--- config.mk ---
export PLATFORM = asap7
export DESIGN_NAME = hazard_ctrl_flat
export DESIGN_NICKNAME = d
export VERILOG_FILES = /design/src/rtl/hazard_ctrl_if.sv /design/src/rtl/hazard_ctrl.sv /design/src/flat_wrapper.sv
export SDC_FILE = /design/constraint.sdc
export NUM_CORES = 1
export LEC_CHECK = 0
export ABC_AREA = 1
export BUFFER_PORTS_ARGS = -buffer_cell BUFx2_ASAP7_75t_R
export CORE_MARGIN = 1
export CORE_UTILIZATION = 35
export CORNER = WC
export CTS_BUF_LIST = BUFx4_ASAP7_75t_R
export CTS_CLUSTER_SIZE = 16
export DETAILED_ROUTE_END_ITERATION = 10
export PLACE_DENSITY = 0.59
export SETUP_SLACK_MARGIN = 15.0
export SYNTH_ARGS = -nofsm -noshare
export SYNTH_HDL_FRONTEND = slang
export SYNTH_SLANG_ARGS = --single-unit
--- constraint.sdc ---
# times in ps, capacitances in fF
create_clock -name clk_i -period 400 [get_ports clk_i]
set_input_delay 20 -clock clk_i [delete_from_list [all_inputs] [get_ports clk_i]]
set_output_delay 20 -clock clk_i [all_outputs]
set_load 5 [all_outputs]
--- src/rtl/hazard_ctrl_if.sv ---
// Hazard-control bundle: ID/EX hazard inputs, memory handshake and the
// pipeline enable/bubble/flush/freeze controls driven back to the datapath.
// The datapath side uses the master modport, the sequencer the slave modport.
interface hazard_ctrl_if;
  logic [4:0] IF_ID_Rs_i;
  logic [4:0] IF_ID_Rt_i;
  logic       ID_branch_i;
  logic       ID_branch_taken_i;
  logic       ID_jump_i;
  logic       ID_EX_MemRead_i;
  logic       ID_EX_RegWrite_i;
  logic [4:0] ID_EX_Rd_i;
  logic       EX_MEM_MemReq_i;
  logic       mem_ack_i;
  logic       pc_write_o;
  logic       IF_ID_write_o;
  logic       IF_ID_flush_o;
  logic       ID_EX_bubble_o;
  logic       pipe_freeze_o;
  logic       mem_timeout_o;
  logic [1:0] state_o;

  modport master (
    output IF_ID_Rs_i, IF_ID_Rt_i, ID_branch_i, ID_branch_taken_i, ID_jump_i,
           ID_EX_MemRead_i, ID_EX_RegWrite_i, ID_EX_Rd_i, EX_MEM_MemReq_i, mem_ack_i,
    input  pc_write_o, IF_ID_write_o, IF_ID_flush_o, ID_EX_bubble_o,
           pipe_freeze_o, mem_timeout_o, state_o
  );

  modport slave (
    input  IF_ID_Rs_i, IF_ID_Rt_i, ID_branch_i, ID_branch_taken_i, ID_jump_i,
           ID_EX_MemRead_i, ID_EX_RegWrite_i, ID_EX_Rd_i, EX_MEM_MemReq_i, mem_ack_i,
    output pc_write_o, IF_ID_write_o, IF_ID_flush_o, ID_EX_bubble_o,
           pipe_freeze_o, mem_timeout_o, state_o
  );
endinterface

--- src/rtl/hazard_ctrl.sv ---
// Stall/flush/freeze sequencer for the 5-stage MIPS pipeline.
// Handles load-use and branch-operand stalls, taken-branch/jump flushes,
// and freezes the whole pipeline while a data-memory access is pending,
// halting if the access never completes.
// Optional macro HAZARD_PERF_CNT_EN adds saturating stall/flush counters.
module hazard_ctrl #(
  parameter int TIMEOUT_CYCLES = 255,
  parameter int WAIT_W         = 8,
  parameter int PERF_W         = 32
) (
  input  logic              clk_i,
  input  logic              rst_i,
  hazard_ctrl_if.slave      hif
`ifdef HAZARD_PERF_CNT_EN
  ,
  output logic [PERF_W-1:0] stall_cnt_o,
  output logic [PERF_W-1:0] flush_cnt_o
`endif
);

  typedef enum logic [1:0] {
    RUN      = 2'b00,
    MEM_WAIT = 2'b01,
    STALL2   = 2'b10,
    HALT     = 2'b11
  } state_t;

  state_t            state_q, state_d;
  state_t            ret_q, ret_d;
  state_t            eval_st;
  logic [WAIT_W-1:0] wait_q, wait_d;
  logic              timeout_q, timeout_d;

  logic match, load_use, br_dep, mem_hold, hold;
  logic pc_write, if_id_write, flush, bubble, freeze;

  // Hazard terms; register $0 never creates a dependency.
  assign match    = (hif.ID_EX_Rd_i != 5'd0) &&
                    ((hif.IF_ID_Rs_i == hif.ID_EX_Rd_i) || (hif.IF_ID_Rt_i == hif.ID_EX_Rd_i));
  assign load_use = hif.ID_EX_MemRead_i & match;
  assign br_dep   = hif.ID_branch_i & hif.ID_EX_RegWrite_i & ~hif.ID_EX_MemRead_i & match;
  assign mem_hold = hif.EX_MEM_MemReq_i & ~hif.mem_ack_i;

  // State register, return state, wait counter and sticky timeout flag.
  always_ff @(posedge clk_i or posedge rst_i) begin
    if (rst_i) begin
      state_q   <= RUN;
      ret_q     <= RUN;
      wait_q    <= '0;
      timeout_q <= 1'b0;
    end else begin
      state_q   <= state_d;
      ret_q     <= ret_d;
      wait_q    <= wait_d;
      timeout_q <= timeout_d;
    end
  end

  // Next state and Mealy controls. An ack in MEM_WAIT re-evaluates the
  // saved return state as if no memory hold were present, so the pipeline
  // advances in the ack cycle itself.
  always_comb begin
    state_d     = state_q;
    ret_d       = ret_q;
    wait_d      = wait_q;
    timeout_d   = timeout_q;
    pc_write    = 1'b1;
    if_id_write = 1'b1;
    flush       = 1'b0;
    bubble      = 1'b0;
    freeze      = 1'b0;
    eval_st     = state_q;
    hold        = mem_hold;

    if (state_q == MEM_WAIT && hif.mem_ack_i) begin
      eval_st = ret_q;
      hold    = 1'b0;
      wait_d  = '0;
    end

    case (eval_st)
      RUN: begin
        state_d = RUN;
        if (hold) begin
          pc_write    = 1'b0;
          if_id_write = 1'b0;
          freeze      = 1'b1;
          ret_d       = RUN;
          state_d     = MEM_WAIT;
          wait_d      = WAIT_W'(1);
        end else if (load_use || br_dep) begin
          pc_write    = 1'b0;
          if_id_write = 1'b0;
          bubble      = 1'b1;
          if (load_use && hif.ID_branch_i) state_d = STALL2;
        end else if ((hif.ID_branch_i && hif.ID_branch_taken_i) || hif.ID_jump_i) begin
          flush = 1'b1;
        end
      end
      STALL2: begin
        pc_write    = 1'b0;
        if_id_write = 1'b0;
        if (hold) begin
          freeze  = 1'b1;
          ret_d   = STALL2;
          state_d = MEM_WAIT;
          wait_d  = WAIT_W'(1);
        end else begin
          bubble  = 1'b1;
          state_d = RUN;
        end
      end
      MEM_WAIT: begin
        pc_write    = 1'b0;
        if_id_write = 1'b0;
        freeze      = 1'b1;
        wait_d      = wait_q + 1'b1;
        if (wait_q == WAIT_W'(TIMEOUT_CYCLES)) begin
          state_d   = HALT;
          timeout_d = 1'b1;
        end
      end
      default: begin
        pc_write    = 1'b0;
        if_id_write = 1'b0;
        freeze      = 1'b1;
      end
    endcase
  end

  // While reset is held the datapath sees the free-running control set.
  assign hif.pc_write_o     = rst_i | pc_write;
  assign hif.IF_ID_write_o  = rst_i | if_id_write;
  assign hif.IF_ID_flush_o  = ~rst_i & flush;
  assign hif.ID_EX_bubble_o = ~rst_i & bubble;
  assign hif.pipe_freeze_o  = ~rst_i & freeze;
  assign hif.mem_timeout_o  = ~rst_i & timeout_q;
  assign hif.state_o        = rst_i ? 2'b00 : state_q;

`ifdef HAZARD_PERF_CNT_EN
  logic [PERF_W-1:0] stall_cnt_q, stall_cnt_d;
  logic [PERF_W-1:0] flush_cnt_q, flush_cnt_d;

  // Saturating counters of stalled (non-HALT) cycles and flush cycles.
  always_comb begin
    stall_cnt_d = stall_cnt_q;
    flush_cnt_d = flush_cnt_q;
    if (!hif.pc_write_o && state_q != HALT && stall_cnt_q != '1) stall_cnt_d = stall_cnt_q + 1'b1;
    if (hif.IF_ID_flush_o && flush_cnt_q != '1) flush_cnt_d = flush_cnt_q + 1'b1;
  end

  // Counter registers.
  always_ff @(posedge clk_i or posedge rst_i) begin
    if (rst_i) begin
      stall_cnt_q <= '0;
      flush_cnt_q <= '0;
    end else begin
      stall_cnt_q <= stall_cnt_d;
      flush_cnt_q <= flush_cnt_d;
    end
  end

  assign stall_cnt_o = stall_cnt_q;
  assign flush_cnt_o = flush_cnt_q;
`endif

endmodule
--- src/flat_wrapper.sv ---
// flat-port wrapper written by rule: the top's interface ports become plain ports
module hazard_ctrl_flat 
#(
  parameter int TIMEOUT_CYCLES = 255,
  parameter int WAIT_W         = 8,
  parameter int PERF_W         = 32
)
  (clk_i, rst_i, hif_IF_ID_Rs_i, hif_IF_ID_Rt_i, hif_ID_branch_i, hif_ID_branch_taken_i, hif_ID_jump_i, hif_ID_EX_MemRead_i, hif_ID_EX_RegWrite_i, hif_ID_EX_Rd_i, hif_EX_MEM_MemReq_i, hif_mem_ack_i, hif_pc_write_o, hif_IF_ID_write_o, hif_IF_ID_flush_o, hif_ID_EX_bubble_o, hif_pipe_freeze_o, hif_mem_timeout_o, hif_state_o);
  hazard_ctrl_if hif_i ();
  input  logic clk_i;
  input  logic rst_i;
  input wire logic [$bits(hif_i.IF_ID_Rs_i)-1:0] hif_IF_ID_Rs_i;
  input wire logic [$bits(hif_i.IF_ID_Rt_i)-1:0] hif_IF_ID_Rt_i;
  input wire logic [$bits(hif_i.ID_branch_i)-1:0] hif_ID_branch_i;
  input wire logic [$bits(hif_i.ID_branch_taken_i)-1:0] hif_ID_branch_taken_i;
  input wire logic [$bits(hif_i.ID_jump_i)-1:0] hif_ID_jump_i;
  input wire logic [$bits(hif_i.ID_EX_MemRead_i)-1:0] hif_ID_EX_MemRead_i;
  input wire logic [$bits(hif_i.ID_EX_RegWrite_i)-1:0] hif_ID_EX_RegWrite_i;
  input wire logic [$bits(hif_i.ID_EX_Rd_i)-1:0] hif_ID_EX_Rd_i;
  input wire logic [$bits(hif_i.EX_MEM_MemReq_i)-1:0] hif_EX_MEM_MemReq_i;
  input wire logic [$bits(hif_i.mem_ack_i)-1:0] hif_mem_ack_i;
  output wire logic [$bits(hif_i.pc_write_o)-1:0] hif_pc_write_o;
  output wire logic [$bits(hif_i.IF_ID_write_o)-1:0] hif_IF_ID_write_o;
  output wire logic [$bits(hif_i.IF_ID_flush_o)-1:0] hif_IF_ID_flush_o;
  output wire logic [$bits(hif_i.ID_EX_bubble_o)-1:0] hif_ID_EX_bubble_o;
  output wire logic [$bits(hif_i.pipe_freeze_o)-1:0] hif_pipe_freeze_o;
  output wire logic [$bits(hif_i.mem_timeout_o)-1:0] hif_mem_timeout_o;
  output wire logic [$bits(hif_i.state_o)-1:0] hif_state_o;
  assign hif_i.IF_ID_Rs_i = hif_IF_ID_Rs_i;
  assign hif_i.IF_ID_Rt_i = hif_IF_ID_Rt_i;
  assign hif_i.ID_branch_i = hif_ID_branch_i;
  assign hif_i.ID_branch_taken_i = hif_ID_branch_taken_i;
  assign hif_i.ID_jump_i = hif_ID_jump_i;
  assign hif_i.ID_EX_MemRead_i = hif_ID_EX_MemRead_i;
  assign hif_i.ID_EX_RegWrite_i = hif_ID_EX_RegWrite_i;
  assign hif_i.ID_EX_Rd_i = hif_ID_EX_Rd_i;
  assign hif_i.EX_MEM_MemReq_i = hif_EX_MEM_MemReq_i;
  assign hif_i.mem_ack_i = hif_mem_ack_i;
  assign hif_pc_write_o = hif_i.pc_write_o;
  assign hif_IF_ID_write_o = hif_i.IF_ID_write_o;
  assign hif_IF_ID_flush_o = hif_i.IF_ID_flush_o;
  assign hif_ID_EX_bubble_o = hif_i.ID_EX_bubble_o;
  assign hif_pipe_freeze_o = hif_i.pipe_freeze_o;
  assign hif_mem_timeout_o = hif_i.mem_timeout_o;
  assign hif_state_o = hif_i.state_o;
  hazard_ctrl #(.TIMEOUT_CYCLES(TIMEOUT_CYCLES), .WAIT_W(WAIT_W), .PERF_W(PERF_W)) u_core (.clk_i(clk_i), .rst_i(rst_i), .hif(hif_i));
endmodule
==> metrics.yaml, run 1 <==
status: "finished with violations"
violations: "negative setup slack"
cts_tree: "built"
crit_fanout: 3
seq_area_frac_synth_pct: 31.7
netlist_top_cells_area: "DFFASRHQNx1 (32%), XNOR2x2 (10%), NAND2x1 (7.9%), INVx1 (6.4%), NOR2x1 (6.1%)"
worstPathArrival_ps: 405
cp_slowest_cell: "DFFASRHQNx1"
clock_latency_ps: 70
cts_made_buffers: 3
ant_nets: 0
diodes: 0
crit_path_end_kind: "output port"
ios: 32
critPathKind: "reg -> out"
async_reset_ff_share_pct: 100
crit_chain: "INVx3, AND3x2, NOR2x1, AO21x2, AND2x4, AOI21x1, BUFx3"
start_kind: "flip-flop"
syn_area_um2: 14.4
htree_levels: 1
final_util_pct: 48.3
rsz0062_at_grt: "yes"
synth_cell_types: 26
power_frac_seq_pct: 25.3
clock_path_buffers: 2
die_area_um2: 70.6
hpwl_um: 218
synth_seq_cells: 12
grt-ovfl-total: 0
stdcell_area_um2: 19.1
die_h_um: 8.41
power_leakage_nw: 188
final_layout_size_suffix_gt1_share_pct: 43.0
ir_worst_vdd_mv: 2.35
place_area_um2: 18.1
core_area_um2: 39.6
internal-power_mw: 0.0810
wl_m4_um: 22
start_util_pct: 36.3
clk_pin_slew_ps: 24
finalCritPeriodShare_pct: 106
synth_warnings: 1
layout_common_cells: "BUFx2 (35), INVx1 (21), NAND2x1 (13)"
p_per_area_nw_per_um2: 7300
fin_ws_ps: -25.1
gp_congestion: 0.459
synth_cells: 116
fin_skew_ps: 3.81
fillers: 233
hold_violations: 0
cts.sinks: 12
vias_per_cell: 4.97
critical_path.top_delay_family: "flip-flops"
portBuffers: 31
grt_usage_pct: 4.85
slowest_delay_ps: 106
yosys.area.top_type: "DFFASRHQNx1"
syn_area_per_cell_um2: 0.124
drt_pass1_iterations: 3
place_ws_ps: 30.1
nets: 190
tightest_slew_ps: 96.5
clock_power_share_pct: 14.7
synth_top_cell_area_share_pct: 31.7
grt_pass1_wl_um: 436
drt-total-wl_um: 247
max_freq_ghz: 2.35
vias: 1048
cp_num_buf_inv: 2
drc: 0
power_switching_mw: 0.0584
r2r_setup_slack_ps: 45
critPathRequiredTime_ps: 380
final_common_cell: "BUFx2"
syn2layout_area_growth_pct: 33.1
maxCapViolations: 0
hp-class: "in -> reg"
synth_ff_type: "DFFASRHQNx1"
highest_layer: "M5"
rows: 23
die_w_um: 8.41
clockRootBuffer: "BUFx4"
pwr-share-comb_pct: 60.0
wl_m3_um: 110
grt_pass1_vias: 1096
timing.final.crit_period_ps: 425
wl_per_cell_um: 1.17
maxSlewHeadroom_pct: 69.9
final_max_slew_viol_count: 0
grt_start_max_net_pins: 15
setup_viol_count_final: 5
switching_share_pct: 41.8
wl_m2_um: 96
initialDrtViolationCount: 5
## layout make-up
type | instances | area [um2] | share of cell area, %
clock buffer | 3 | 0.306 | 1.60
clock inverter | 1 | 0.0583 | 0.305
inverter | 23 | 1.05 | 5.49
multi-input combinational | 74 | 8.18 | 42.8
sequential | 12 | 4.55 | 23.8
tap | 46 | 1.34 | 7.02
tie | 12 | 0.525 | 2.75
timing repair buffer | 40 | 3.11 | 16.2
## metal layers
layer | track usage, % | up-vias
M7 | 0 | -
M6 | 0 | 0
M5 | 2.58 | 0
M4 | 2.10 | 17
M3 | 9.13 | 52
M2 | 10.1 | 535
M1 | - | 444
## power groups by stage
stage / Sequential (mW) / Combinational (mW) / Clock, mW
3_3_place_gp: 0.0361 / 0.0763 / 0
3_5_place_dp: 0.0364 / 0.0767 / 0
6_report: 0.0353 / 0.0837 / 0.0205
2_1_floorplan: 0.0377 / 0.0648 / 0
4_1_cts: 0.0354 / 0.0844 / 0.0210
5_1_grt: 0.0358 / 0.0878 / 0.0222
## final timing paths
path	startpoint	end	depth (start not counted)
max	u_core.state_q[0]$_DFFE_PP0P_	hif_pc_write_o	7
min	hif_mem_ack_i	u_core.wait_q[0]$_DFF_PP0_	3
max reg2reg	u_core.state_q[0]$_DFFE_PP0P_	u_core.state_q[1]$_DFFE_PP0P_	8
min reg2reg	u_core.wait_q[5]$_DFF_PP0_	u_core.wait_q[5]$_DFF_PP0_	1
max in group asynchronous	rst_i	u_core.wait_q[3]$_DFF_PP0_	3
min in group asynchronous	rst_i	u_core.timeout_q$_DFFE_PP0P_	3
## state kept, by name, summed over array words and instances (netlist names)
| signal | count |
|---|---|
| u_core.timeout_q | 1 |
| u_core.state_q | 2 |
| u_core.ret_q | 1 |
| u_core.wait_q | 8 |
## tightest hold or removal path, cell delays in order
cell	delay, ps
BUFx2	23
OA211x2	38
AOI21x1	12
## Yosys cell counts, types with 2 or more instances
master	number
OAI21x1	7
NAND2x1	13
XNOR2x2	9
NOR2x1	10
AO32x1	3
OR3x1	2
INVx1	21
DFFASRHQNx1	12
XOR2x2	2
AND2x2	4
BUFx2	4
AND3x1	3
NOR3x1	2
OA21x2	5
AOI21x1	5
AO21x1	4
## kinds of logic after synthesis
kind of cell,count (synthesis),share of synthesized area (%)
and+or+nand+nor,38,25.6
buffers and inverters,29,11.2
AOI/OAI and AO/OA,25,19.0
DFF,12,31.7
xor gates and xnor gates,11,12.3
other,1,0.305
## per-stage QoR
step	TNS (ps)	hold slack [ps]	instances	power, mW
floorplan	-38.4	47.3	127	0.103
global route	-180	0.436	211	0.146
global placement	0	67.2	201	0.112
finish	-101	2.06	211	0.140
detailed placement	0	67.6	201	0.113
CTS	-105	1.77	211	0.141
## what timing repair did
action | 4_1_cts | 5_1_grt
gates resized for setup | 10 | 0
setup endpoints to repair | 5 | 5
setup buffers | 5 | 0
hold buffers | 1 | 0
hold endpoints to repair | 12 | 0
Note: power is estimated with default switching activity, not from simulation.
==> run 2, diff against run 1 <==
--- a/config.mk
+++ b/config.mk
@@ -14,7 +14,6 @@
 export CTS_CLUSTER_SIZE = 16
 export DETAILED_ROUTE_END_ITERATION = 10
 export PLACE_DENSITY = 0.59
-export SETUP_SLACK_MARGIN = 15.0
 export SYNTH_ARGS = -nofsm -noshare
 export SYNTH_HDL_FRONTEND = slang
 export SYNTH_SLANG_ARGS = --single-unit
==> run 2 against run 1 <==
Compared with the run above:
- clock-buffer cell count unchanged
- core utilization stayed put
- clock skew stayed put
- final cell count unchanged
- fmax about the same
- the flow still finishes with violations (negative setup slack)
- worst setup slack improved by 0.28 ps
- total power hardly changed
==> metrics.yaml, run 2 (same netlist as run 1, synthesis figures left out) <==
p_per_area_nw_per_um2: 7300  # about the same
power_leakage_nw: 188  # unchanged
largest_reg_flops: 8  # unchanged
timing.final.crit_period_ps: 425  # about the same
vias: 1047  # was 1048
clock_latency_ps: 70  # about the same
worstPathArrival_ps: 405  # about the same
cts_made_buffers: 3  # unchanged
wl_per_cell_um: 1.17  # unchanged
initialDrtViolationCount: 5  # unchanged
ios: 32  # unchanged
fillers: 234  # was 233
regMostFlops: "u_core.wait_q"  # unchanged
rsz0062_at_grt: "yes"  # unchanged
status: "finished with violations"  # unchanged
start_kind: "flip-flop"  # unchanged
crit_path_end_kind: "output port"  # unchanged
tns_ps: -99.9  # was -101 ps
htree_levels: 1  # unchanged
final_common_cell: "BUFx2"  # unchanged
wl_m4_um: 22  # unchanged
final_max_slew_viol_count: 0  # unchanged
ant_nets: 0  # unchanged
clk_pin_slew_ps: 24  # about the same
portBuffers: 31  # unchanged
core_area_um2: 39.6  # unchanged
fin_ws_ps: -24.8  # was -25.1 ps
critPathRequiredTime_ps: 380  # about the same
diodes: 0  # unchanged
hold_depth: 3  # unchanged
clock_power_share_pct: 14.7  # about the same
grt_usage_pct: 4.84  # was 4.85%
power_frac_seq_pct: 25.3  # about the same
crit_fanout: 3  # unchanged
drt-total-wl_um: 247  # unchanged
rows: 23  # unchanged
drt_pass1_iterations: 3  # unchanged
cts_tree: "built"  # unchanged
maxCapViolations: 0  # unchanged
final_util_pct: 48.3  # unchanged
grt_pass1_wl_um: 434  # was 436 um
tightest_slew_ps: 96.1  # was 96.5 ps
pwr-share-comb_pct: 60.0  # about the same
die_w_um: 8.41  # unchanged
grt_pass1_vias: 1093  # was 1096
critPathKind: "reg -> out"  # unchanged
die_h_um: 8.41  # unchanged
drc: 0  # unchanged
vias_per_cell: 4.96  # was 4.97
clockRootBuffer: "BUFx4"  # unchanged
grt-ovfl-total: 0  # unchanged
hpwl_um: 218  # unchanged
hp-class: "in -> reg"  # unchanged
power_switching_mw: 0.0583  # was 0.0584 mW
fin_skew_ps: 3.81  # unchanged
grt_start_max_net_pins: 15  # unchanged
die_area_um2: 70.6  # unchanged
r2r_cells: 8  # unchanged
internal-power_mw: 0.0810  # about the same
gp_congestion: 0.459  # unchanged
nets: 190  # unchanged
cts.sinks: 12  # unchanged
layout_common_cells: "BUFx2 (35), INVx1 (21), NAND2x1 (13)"  # unchanged
finalCritPeriodShare_pct: 106  # about the same
clock_path_buffers: 2  # unchanged
maxSlewHeadroom_pct: 70.0  # was 69.9%
wl_m2_um: 96  # unchanged
wl_m3_um: 111  # was 110 um
start_util_pct: 36.3  # unchanged
top_regs: "u_core.wait_q (8), u_core.state_q (2)"  # unchanged
final_layout_size_suffix_gt1_share_pct: 43.0  # unchanged
setup_viol_count_final: 5  # unchanged
hold_violations: 0  # unchanged
ir_worst_vdd_mv: 2.35  # about the same
switching_share_pct: 41.8  # about the same
violations: "negative setup slack"  # unchanged
syn2layout_area_growth_pct: 33.1  # unchanged
max_freq_ghz: 2.35  # about the same
## run 2: layout make-up
type                    count  area (um2)  area share (%)
clock buffers               3       0.306            1.60
inverters                  23        1.05            5.49
flip-flops and latches     12        4.55            23.8
tie cells                  12       0.525            2.75
multi-input cells          74        8.18            42.8
clock inverters             1      0.0583           0.305
repair buffers             40        3.11            16.2
well taps                  46        1.34            7.02
## run 2: what timing repair did
item                                    CTS  global route
endpoints found under the setup margin    5             5
setup buffers                             4             1
hold buffers                              1             0
cloned                                    0             0
resized for setup                         7             3
hold endpoints to repair                 12             0
## run 2: path summary, 6_finish.rpt
path	start	to	slack, ps
min in group asynchronous	rst_i	u_core.timeout_q$_DFFE_PP0P_	11
min	hif_mem_ack_i	u_core.wait_q[0]$_DFF_PP0_	2
min reg2reg	u_core.wait_q[5]$_DFF_PP0_	u_core.wait_q[5]$_DFF_PP0_	81
max	u_core.state_q[0]$_DFFE_PP0P_	hif_pc_write_o	-25
max reg2reg	u_core.state_q[0]$_DFFE_PP0P_	u_core.state_q[1]$_DFFE_PP0P_	46
max in group asynchronous	rst_i	u_core.wait_q[3]$_DFF_PP0_	351
## run 2: critical path, stage by stage, from the launching register on
cell and delay [ps]:
DFFASRHQNx1 106, INVx3 18, AND3x2 44, NOR2x1 20, AO21x2 50, AND2x4 33
AOI21x1 21, BUFx3 42
## run 2: per-stage QoR
stage	hold WS, ps	setup slack, ps	instance area (um2)	total power [mW]	instances
6_report	2.06	-24.8	19.1	0.140	211
5_1_grt	0.436	-41.3	19.1	0.146	211
2_1_floorplan	47.3	-38.4	14.9	0.103	127
4_1_cts	1.77	-26.5	19.0	0.139	210
3_5_place_dp	67.6	30.1	18.1	0.113	201
3_3_place_gp	67.2	36.6	18.1	0.112	201
## run 2: power groups by stage
stage	combinational, mW	sequential (mW)	clock [mW]
floorplan	0.0648	0.0377	0
global placement	0.0763	0.0361	0
detailed placement	0.0767	0.0364	0
CTS	0.0831	0.0354	0.0210
global route	0.0877	0.0358	0.0222
finish	0.0836	0.0353	0.0205
## run 2: layer usage
layer	vias to the layer above	GRT usage [%]	part of all wire (%)
M3	50	9.04	45
M4	17	2.16	8.9
M5	0	2.58	6.9
M1	444	-	-
M6	0	0	0
M7	-	0	0
M2	536	10.1	39
